$ cat src/rtl/pipeline_hazard_ctrl.sv
// Pipeline stall/flush controller: memory wait, halt, branch flush and data-hazard bubbles.
// Build option: HAZARD_FORWARD_EN limits data hazards to load-use (forwarding covers the rest).
module pipeline_hazard_ctrl (
   input  logic        CLK,
   input  logic        RST,
   input  logic        ihit,
   input  logic        dhit,
   input  logic [4:0]  Rs_IF_ID,
   input  logic [4:0]  Rt_IF_ID,
   input  logic        uses_rt_IF_ID,
   input  logic        WEN_ID_EX,
   input  logic        dREN_ID_EX,
   input  logic [4:0]  wsel_ID_EX,
   input  logic        WEN_EX_MEM,
   input  logic        dREN_EX_MEM,
   input  logic        dWEN_EX_MEM,
   input  logic [4:0]  wsel_EX_MEM,
   input  logic        branch_taken_EX,
   input  logic        halt_EX_MEM,
   output logic        pc_en,
   output logic        enable_IF_ID,
   output logic        flush_IF_ID,
   output logic        enable_ID_EX,
   output logic        flush_ID_EX,
   output logic        enable_EX_MEM,
   output logic        flush_EX_MEM,
   output logic        enable_MEM_WB,
   output logic        halted,
   output logic [15:0] stall_cycles
);

   typedef enum logic [1:0] {RUN, MEM_WAIT, HALT} state_t;

   state_t      state_q, state_d;
   logic        halted_q;
   logic [15:0] stall_q, stall_d;

   logic mem_stall, run_cyc;
   logic rs_ex, rt_ex, load_use, data_haz;

   assign mem_stall = (dREN_EX_MEM | dWEN_EX_MEM) & ~dhit;

   assign rs_ex    = (wsel_ID_EX == Rs_IF_ID);
   assign rt_ex    = uses_rt_IF_ID & (wsel_ID_EX == Rt_IF_ID);
   assign load_use = dREN_ID_EX & WEN_ID_EX & (wsel_ID_EX != 5'd0) & (rs_ex | rt_ex);

`ifdef HAZARD_FORWARD_EN
   assign data_haz = load_use;
`else
   logic rs_mem, rt_mem, raw_ex, raw_mem;
   assign rs_mem   = (wsel_EX_MEM == Rs_IF_ID);
   assign rt_mem   = uses_rt_IF_ID & (wsel_EX_MEM == Rt_IF_ID);
   assign raw_ex   = WEN_ID_EX & (wsel_ID_EX != 5'd0) & (rs_ex | rt_ex);
   assign raw_mem  = WEN_EX_MEM & (wsel_EX_MEM != 5'd0) & (rs_mem | rt_mem);
   assign data_haz = load_use | raw_ex | raw_mem;
`endif

   // A MEM_WAIT cycle that sees dhit behaves exactly like a RUN cycle.
   assign run_cyc = ~RST & ((state_q == RUN) | ((state_q == MEM_WAIT) & dhit));

   always_comb begin
      state_d       = state_q;
      pc_en         = 1'b0;
      enable_IF_ID  = 1'b0;
      flush_IF_ID   = 1'b0;
      enable_ID_EX  = 1'b0;
      flush_ID_EX   = 1'b0;
      enable_EX_MEM = 1'b0;
      flush_EX_MEM  = 1'b0;
      enable_MEM_WB = 1'b0;
      if (RST) begin
         state_d = RUN;
      end else if (run_cyc) begin
         state_d = RUN;
         if (mem_stall) begin
            state_d = MEM_WAIT;
         end else if (halt_EX_MEM) begin
            state_d       = HALT;
            enable_MEM_WB = 1'b1;
            flush_EX_MEM  = 1'b1;
         end else if (branch_taken_EX) begin
            pc_en         = 1'b1;
            enable_IF_ID  = 1'b1;
            flush_IF_ID   = 1'b1;
            enable_ID_EX  = 1'b1;
            flush_ID_EX   = 1'b1;
            enable_EX_MEM = 1'b1;
            enable_MEM_WB = 1'b1;
         end else if (data_haz | ~ihit) begin
            // Hold PC and IF/ID, push a bubble into ID/EX, let the rest drain.
            enable_ID_EX  = 1'b1;
            flush_ID_EX   = 1'b1;
            enable_EX_MEM = 1'b1;
            enable_MEM_WB = 1'b1;
         end else begin
            pc_en         = 1'b1;
            enable_IF_ID  = 1'b1;
            enable_ID_EX  = 1'b1;
            enable_EX_MEM = 1'b1;
            enable_MEM_WB = 1'b1;
         end
      end
   end

   always_comb begin
      stall_d = stall_q;
      if ((state_q != HALT) && !pc_en && (stall_q != 16'hFFFF))
         stall_d = stall_q + 16'd1;
   end

   always_ff @(posedge CLK) begin
      if (RST) begin
         state_q  <= RUN;
         halted_q <= 1'b0;
         stall_q  <= 16'd0;
      end else begin
         state_q  <= state_d;
         halted_q <= (state_d == HALT);
         stall_q  <= stall_d;
      end
   end

   assign halted       = halted_q;
   assign stall_cycles = stall_q;

endmodule

$ cat config.mk
export PLATFORM = ihp-sg13g2
export DESIGN_NAME = pipeline_hazard_ctrl
export DESIGN_NICKNAME = d
export VERILOG_FILES = /design/src/rtl/pipeline_hazard_ctrl.sv
export SDC_FILE = /design/constraint.sdc
export NUM_CORES = 1
export LEC_CHECK = 0
export ABC_AREA = 1
export ABC_CLOCK_PERIOD_IN_PS = 1500
export BUFFER_PORTS_ARGS = -buffer_cell sg13g2_buf_2
export CAP_MARGIN = 10
export CORE_MARGIN = 35
export CORE_UTILIZATION = 47
export CTS_BUF_LIST = sg13g2_buf_8 sg13g2_buf_16
export CTS_CLUSTER_DIAMETER = 50
export CTS_CLUSTER_SIZE = 7
export DETAILED_ROUTE_END_ITERATION = 16
export GPL_TIMING_DRIVEN = 0
export HOLD_SLACK_MARGIN = 0.08
export PLACE_DENSITY = 0.79
export SETUP_SLACK_MARGIN = 0.3
export SLEW_MARGIN = 20
export SYNTH_ARGS = -nofsm -noshare
export SYNTH_HDL_FRONTEND = slang
export SYNTH_SLANG_ARGS = --single-unit
$ cat constraint.sdc
create_clock -name CLK -period 1.5 [get_ports CLK]
set_input_delay 0.15 -clock CLK [delete_from_list [all_inputs] [get_ports CLK]]
set_output_delay 0.15 -clock CLK [all_outputs]
set_load 0.1 [all_outputs]
==> flow_summary.ini, run 1 <==
[sta]
finalSetupViolCount = 14
rsz0062_at_grt = true
finalClockSkew_ns = 0.0007014
period_share_pct = 108.7
finalMaxSlewViolations = 0
relSlewSlack_pct = 90.83
worst_pin_slew_ns = 0.2300
fin_crit_ns = 1.631
hold_ws_ns = 0.1815
clock.fmax_ghz = 0.6131
fanout_violations = 0
setup_ws_ns = -0.1312
hold_viol_final = 0

[drt]
drt_first_pass_iters = 4
wirelength_metal2_mm = 4.652
top_layer = Metal4
drc_errors = 0
wl_per_cell_um = 25.94
vias_per_cell = 5.448
drtAntennaViolNets = 0
route.metal4.wl_um = 920
vias = 1847
dr_wl_metal3_mm = 3.219
drtIter0Drc = 163
routed_wl_mm = 8.792

[synth]
synth-simple-area-share_pct = 39.42
synth-compound-area-share_pct = 6.128
yosysSeqAreaShare_pct = 35.72
syn_avg_cell_area_um2 = 12.47
yosys.cell_types.count = 24
syn_area_mm2 = 0.002605
synth.area.mux_share_pct = 0
ys_warn_count = 1
ys_ff_latch = 19
synth_xor_area_share_pct = 10.03
synthCells = 209
synth_comb_area_leader = simple AND/OR/NAND/NOR gates

[global_route]
grt_pass1_wl_mm = 11.44
grt_overflow = 0
grtUsageTotal_pct = 4.823
antenna_found_initial = 0
grt_pass1_vias = 1693
grt_max_degree = 9

[layout]
drive_above_1_share_pct = 38.05
final_common_cell = buf_2
diodes = 0
synthToLayoutAreaGrowth_pct = 61.84
most-common-layout-cells = buf_2, buf_1, nand2_1
post-route-util_pct = 83.30
nNetsFinal = 370
stdcell_count = 339

[worst_setup_path]
start_kind = flip-flop
worstPathRequired_ns = 1.51
path_max_fanout = 8
arrival_ns = 1.64
crit_path_end_kind = flip-flop
critPathKind = reg2reg
rr_worst_depth = 14

[floorplanning]
ios = 57
taps = 0
start_util_pct = 51.47
die_w_um = 144.5
dieArea_mm2 = 0.02087
row_count = 18
core_area_mm2 = 0.005062
die_h_um = 144.5

[clocking]
clk_pin_slew_ns = 0.03
cts_max_path_buffers = 2
cts_buffers = 5
cts_tree = done
cts-root-buf = buf_8
htree_levels = 2
cts.sinks = 19
clk_latency_ns = 0.14

[power_and_ir_drop]
leakagePower_nw = 93.50
ir_worst_vdd_v = 0.003043
power_density_mw_per_mm2 = 348.2

[placement]
gp_congestion = 0.5051
hpwl_mm = 5.537
dp.cells = 286
port_buffers = 55

[outcome]
violations = setup timing
status = finished with violations

[min_path]
whs_path_depth = 2
hold_class = in2reg

[job]
cap_violations = 0
## power breakdown
part,total [mW],switching [mW],internal (mW)
logic,0.341,0.217,0.123
registers,0.726,0.0116,0.714
clock network,0.402,0.150,0.252
total,1.47,0.379,1.09
## per-stage QoR
step                setup slack [ns]  TNS (ns)  instance area, um2  power [mW]
detailed placement           -0.3180    -4.476                3328       1.006
floorplan                    -0.4273    -6.548                2800      0.9246
global route                 -0.2271    -2.792                4217       1.519
CTS                         -0.04592   -0.1426                3941       1.426
global placement             -0.1463    -2.009                3299       1.001
finish                       -0.1312    -1.312                4217       1.468
## cell families after synthesis
| kind of cell | count (synthesis) |
|---|---|
| and+or+nand+nor | 122 |
| buffers and inverters | 32 |
| DFF | 19 |
| xor gates and xnor gates | 18 |
| AOI/OAI and AO/OA | 17 |
| other | 1 |
## flip-flops by register name (all words and copies together), names as in the netlist
| register | flops |
|---|---|
| stall_cycles | 16 |
| state_q | 2 |
| halted | 1 |
## worst max-delay path, cell delays in order (launching register included)
cell      delay, ns
dfrbpq_2       0.19
nand2_2        0.06
nor3_2         0.08
nand4_1        0.17
nor3_2         0.13
nand3_1        0.13
buf_1          0.10
nor3_2         0.08
nand3_1        0.11
buf_4          0.12
buf_8          0.08
buf_16         0.08
nand2_2        0.03
nand2_1        0.05
nor2_1         0.08
## per-layer routing
| layer | GRT usage [%] | up-vias |
|---|---|---|
| Metal1 | - | 916 |
| Metal2 | 12.81 | 826 |
| Metal3 | 7.089 | 105 |
| Metal4 | 0 | 0 |
| Metal5 | 0 | - |
## synth_stat cells, drive strengths merged
master,count,area [um2]
nor2,32,235.9
nand3b,1,12.70
nor3,9,110.7
buf,7,83.46
a21oi,17,159.7
xnor2,11,159.7
dfrbpq,19,930.8
tiehi,1,7.258
nand4,3,32.66
nand2b,6,54.43
nor2b,7,63.50
or3,1,12.70
inv,25,136.1
xor2,7,101.6
nand2,45,337.5
nand3,16,145.2
nor4,2,21.77
## cell type report
type	count	area (um2)
tie	19	137.9
buffer	7	127.0
fill	189	845.5
sequential	19	938.0
clock buffer	5	117.9
inverter	25	148.8
multi-input combinational	157	1602
clock inverter	3	16.33
timing repair buffer	104	1129
## repair_timing
item | 4_1_cts | 5_1_grt
hold endpoints to repair | 0 | 0
pin swaps | 21 | 17
setup endpoints to repair | 20 | 23
gates resized for setup | 37 | 30
hold buffers | 0 | 0
setup buffers | 35 | 10
## worst paths after layout
kind | startpoint | slack (ns) | end
max reg2reg | stall_cycles[0] | -0.13 | stall_cycles[0]
max | stall_cycles[0] | -0.13 | stall_cycles[0]
min reg2reg | stall_cycles[8] | 0.30 | stall_cycles[8]
min | RST | 0.18 | stall_cycles[12]
(Power assumes the default switching activity.)
==> inputs of run 2 (changes only) <==
REMOVE_ABC_BUFFERS = 1   (was default)
==> run 2 against run 1 <==
The run still ends with setup timing unresolved. Fmax is 0.99% lower. Wire length down 2.7%. Sequential power is essentially flat. Sequential share of layout area increased by 0.49 points. Clock skew grew 0.0013 ns. Register-to-register slack worse by 0.02 ns. Non-clock buffer count is 6 higher. Global-route usage is 0.25 points higher. Critical path depth rose by 1. Critical path type unchanged. Highest routed layer unchanged.
==> flow_summary.ini, run 2 (synthesized netlist as in run 1, its figures left out) <==
[global_route]
grtUsageTotal_pct = 5.071
grt_pass1_vias = 1708
antenna_found_initial = 0
grt_pass1_wl_mm = 11.97
grt_max_degree = 9
grt_overflow = 0

[job]
cap_violations = 0

[layout]
largest_reg_flops = 16
drive_above_1_share_pct = 35.28
num-fill-cells = 200
final_common_cell = buf_2
diodes = 0
nNetsFinal = 376
post-route-util_pct = 81.65
most-common-layout-cells = buf_2, buf_1, nand2_1
synthToLayoutAreaGrowth_pct = 58.63

[clocking]
cts.sinks = 19
clk_pin_slew_ns = 0.03
htree_levels = 2
cts_buffers = 5
cts-root-buf = buf_8
cts_tree = done
cts_max_path_buffers = 2
clk_latency_ns = 0.14
cts.hold.buffers_added = 0

[floorplanning]
core_area_mm2 = 0.005062
start_util_pct = 51.47
die_w_um = 144.5
row_count = 18
taps = 0
die_h_um = 144.5
dieArea_mm2 = 0.02087
ios = 57

[worst_setup_path]
rr_worst_depth = 15
rr_startpoint = stall_cycles[0]
cp_slowest_cell = dfrbpq_2
path_buf_inv = 7
crit_chain = nand2_2 -> nor3_2 -> nand4_1 -> buf_1 -> nor3_2 -> nand3_1 -> buf_1 -> buf_1 -> buf_1 -> buf_1 -> buf_1 -> buf_1 -> xnor2_1 -> nand3_1 -> a21oi_2
path_max_fanout = 2
critPathKind = reg2reg
worstPathRequired_ns = 1.52
arrival_ns = 1.67
path_delay_family = simple AND/OR/NAND/NOR gates
r2r_setup_slack_ns = -0.15
worstReg2RegEnd = stall_cycles[11]
cpMostUsedCell = buf_1
max_stage_delay_ns = 0.19
crit_path_end_kind = flip-flop
start_kind = flip-flop

[sta]
relSlewSlack_pct = 85.59
hold_viol_final = 0
period_share_pct = 109.8
finalClockSkew_ns = 0.002006
finalSetupViolCount = 17
setup_ws_ns = -0.1474
worst_pin_slew_ns = 0.3612
finalMaxSlewViolations = 0
fin_crit_ns = 1.647
fanout_violations = 0
clock.fmax_ghz = 0.6070
rsz0062_at_grt = true

[placement]
gp_congestion = 0.5186
hpwl_mm = 5.483
port_buffers = 55
dp_slack_ns = -0.2794

[drt]
wl_per_cell_um = 24.94
drtIter0Drc = 95
vias = 1786
vias_per_cell = 5.207
drc_errors = 0
drtAntennaViolNets = 0
routed_wl_mm = 8.554
drt_first_pass_iters = 4

[min_path]
min-delay-start = RST
hold_class = in2reg
min_to = stall_cycles[11]
whs_path_depth = 2

[outcome]
violations = setup timing
status = finished with violations

[power_and_ir_drop]
ir_worst_vdd_v = 0.006182
p_total_mw = 1.479
leakagePower_nw = 94.88
power_density_mw_per_mm2 = 357.8
-- run 2: through the flow --
step / hold WS [ns] / instances / instance area (um2) / TNS [ns]
after detailed placement: 0.2889 / 282 / 3202 / -3.550
final: 0.1957 / 343 / 4133 / -1.621
after CTS: 0.1836 / 337 / 3866 / -0.02077
after global placement: 0.2884 / 275 / 3152 / -9.056
after floorplan: 0.2027 / 220 / 2653 / -36.78
after global routing: 0.1978 / 343 / 4133 / -3.556
-- run 2: where the power goes --
part | switching [mW] | internal (mW)
clock network | 0.142 | 0.247
registers | 0.0116 | 0.715
logic | 0.224 | 0.138
total | 0.378 | 1.10
-- run 2: area by class of cell --
cell class	count	area [um2]	area share, %
clock buffers	5	117.9	2.853
clock inverters	1	5.443	0.1317
inverters	25	156.0	3.775
multi-input cells	157	1551	37.53
flip-flops and latches	19	939.9	22.74
tie cells	19	137.9	3.336
repair buffers	117	1225	29.63
-- run 2: how the worst max path moves through the flow --
stage                                from                to  slack (ns)  cells past startpoint
after floorplan                state_q[0]      enable_IF_ID       -2.12                      8
after global placement    stall_cycles[0]   stall_cycles[9]       -0.69                     11
after detailed placement  stall_cycles[2]   stall_cycles[9]       -0.28                     13
after CTS                 stall_cycles[1]   stall_cycles[9]      -0.009                     14
after global routing      stall_cycles[0]   stall_cycles[0]       -0.24                     14
final                     stall_cycles[0]  stall_cycles[11]       -0.15                     15
-- run 2: per-layer routing --
metal   GRT usage, %  vias to the layer above  wire length (um)
Metal1             -                      924                 -
Metal3         7.072                       62              3139
Metal5             0                        -                 0
Metal4             0                        0               372
Metal2         13.95                      800              5041
-- run 2: worst reg2reg max path, stage by stage, from the launching register on --
cell and delay [ns]:
dfrbpq_2 0.19, nand2_2 0.07, nor3_2 0.09, nand4_1 0.12, buf_1 0.11, nor3_2 0.12, nand3_1 0.13, buf_1 0.10
buf_1 0.07, buf_1 0.07, buf_1 0.06, buf_1 0.07, buf_1 0.07, xnor2_1 0.07, nand3_1 0.11, a21oi_2 0.07
-- run 2: what timing repair did --
| action | in CTS | in global routing |
|---|---|---|
| setup buffers | 49 | 6 |
| pin swaps | 11 | 12 |
| gates resized for setup | 42 | 32 |
| setup endpoints to repair | 22 | 26 |
==> inputs of run 3 (changes only) <==
ABC_CLOCK_PERIOD_IN_PS = 1650   (was 1500)
CORE_UTILIZATION = 50   (was 47)
PLACE_DENSITY = 0.8   (was 0.79)
RECOVER_POWER = 50   (was default)
clock period = 1.65 ns   (was 1.5 ns; I/O delays follow)
==> run 3 against run 2 <==
Combinational power down 25%. Via count down 5.1%. Largest cell class unchanged. Register-to-register slack better by 0.19 ns. Clock-buffer cell count unchanged. Critical endpoint is now stall_cycles[7]. Core utilization down 4.6 points. Critical path type unchanged. The run now ends clean. Global-route usage down 0.25 points.
==> flow_summary.ini, run 3 (synthesized netlist as in run 1, its figures left out) <==
[worst_setup_path]
max_stage_delay_ns = 0.19
cpMostUsedCell = buf_1
crit_chain = nand2_2 -> nor3_2 -> nand4_1 -> buf_1 -> buf_1 -> buf_1 -> buf_1 -> buf_1 -> buf_1 -> buf_1 -> buf_1 -> buf_2 -> nor2_2 -> nor2b_2 -> nand2_1 -> nand2_1 -> nor2_1
rr_startpoint = stall_cycles[1]
worstReg2RegEnd = stall_cycles[7]
rr_worst_depth = 17
path_max_fanout = 2
r2r_setup_slack_ns = 0.05
start_kind = flip-flop
arrival_ns = 1.63
critPathKind = reg2reg
crit_path_end_kind = flip-flop
cp_slowest_cell = dfrbpq_2
worstPathRequired_ns = 1.67

[floorplanning]
core_area_mm2 = 0.004899
start_util_pct = 53.19
ios = 57
taps = 0
die_w_um = 142.2
row_count = 18
die_h_um = 142.2
dieArea_mm2 = 0.02022

[global_route]
grtUsageTotal_pct = 4.817
grt_pass1_wl_mm = 10.66
grt_pass1_vias = 1592
grt_overflow = 0
grt_max_degree = 9
antenna_found_initial = 0

[drt]
drtAntennaViolNets = 0
vias = 1695
wl_per_cell_um = 24.41
route.metal4.wl_um = 362
dr_wl_metal3_mm = 2.929
wirelength_metal2_mm = 4.594
vias_per_cell = 5.248
drc_errors = 0
drtIter0Drc = 91
routed_wl_mm = 7.886
drt_first_pass_iters = 4

[clocking]
clk_latency_ns = 0.14
cts-root-buf = buf_8
cts_max_path_buffers = 2
htree_levels = 2
cts_buffers = 5
cts.hold.buffers_added = 0
clk_pin_slew_ns = 0.03
cts.sinks = 19
cts_tree = done

[placement]
port_buffers = 55
gp_congestion = 0.5516
dp_slack_ns = -0.1853
place_area_mm2 = 0.003202
hpwl_mm = 5.575

[sta]
finalSetupViolCount = 0
rsz0062_at_grt = true
setup_ws_ns = 0.04745
hold_ws_ns = 0.1970
relSlewSlack_pct = 82.29
fin_crit_ns = 1.603
period_share_pct = 97.12
clock.fmax_ghz = 0.6240
fanout_violations = 0
finalClockSkew_ns = 0.0009980
finalMaxSlewViolations = 0
worst_pin_slew_ns = 0.4440
hold_viol_final = 0

[layout]
most-common-layout-cells = buf_1, nand2_1, buf_2
nNetsFinal = 356
post-route-cell-area_mm2 = 0.003776
largest_reg_flops = 16
diodes = 0
synthToLayoutAreaGrowth_pct = 44.92
drive_above_1_share_pct = 27.86
post-route-util_pct = 77.07
final_common_cell = buf_1

[power_and_ir_drop]
power_density_mw_per_mm2 = 340.1
leakagePower_nw = 90.91
ir_worst_vdd_v = 0.004588

[outcome]
status = complete, no violations

[min_path]
min_to = stall_cycles[10]
min-delay-start = RST
whs_path_depth = 2
hold_class = in2reg

[job]
cap_violations = 0
run 3: layer usage:
metal	global-route usage [%]	part of all wire, %	vias to the layer above
Metal2	12.85	58	748
Metal3	7.041	37	68
Metal1	-	-	879
Metal4	0	4.6	0
Metal5	0	0	-
run 3: critical path: cells and delay by family (launching register included):
family	cells	cell delay, ns
flip-flops	1	0.19
AND/OR/NAND/NOR	8	0.65
buffers and inverters	9	0.63
run 3: power breakdown:
group | switching, mW | internal, mW
Clock | 0.127 | 0.225
Sequential | 0.0102 | 0.650
Combinational | 0.187 | 0.0850
Total | 0.324 | 0.960
run 3: final cells by class:
class	count	area (um2)
Multi-Input combinational cell	157	1540
Fill cell	243	1123
Sequential cell	19	938.0
Timing Repair Buffer	97	892.7
Inverter	25	143.3
Tie cell	19	137.9
Clock buffer	5	117.9
Clock inverter	1	5.443
run 3: worst max path at each step:
stage | start | endpoint | depth (start not counted)
after detailed placement | stall_cycles[0] | stall_cycles[0] | 13
final | stall_cycles[1] | stall_cycles[7] | 17
after floorplan | state_q[0] | enable_IF_ID | 8
after CTS | stall_cycles[1] | stall_cycles[7] | 17
after global routing | stall_cycles[1] | stall_cycles[7] | 17
after global placement | stall_cycles[0] | stall_cycles[0] | 11
run 3: through the flow:
step                total power [mW]  setup TNS, ns  instances
detailed placement            0.9029         -1.723        282
global route                   1.329       -0.04704        323
CTS                            1.266              0        310
finish                         1.284              0        323
floorplan                     0.8274         -33.57        220
global placement              0.8967         -7.636        275
run 3: repair_timing:
action | 4_1_cts | 5_1_grt
endpoints found under the hold margin | 0 | 0
resized for setup | 28 | 24
setup endpoints to repair | 20 | 20
pin swaps | 7 | 13
setup buffers | 22 | 13
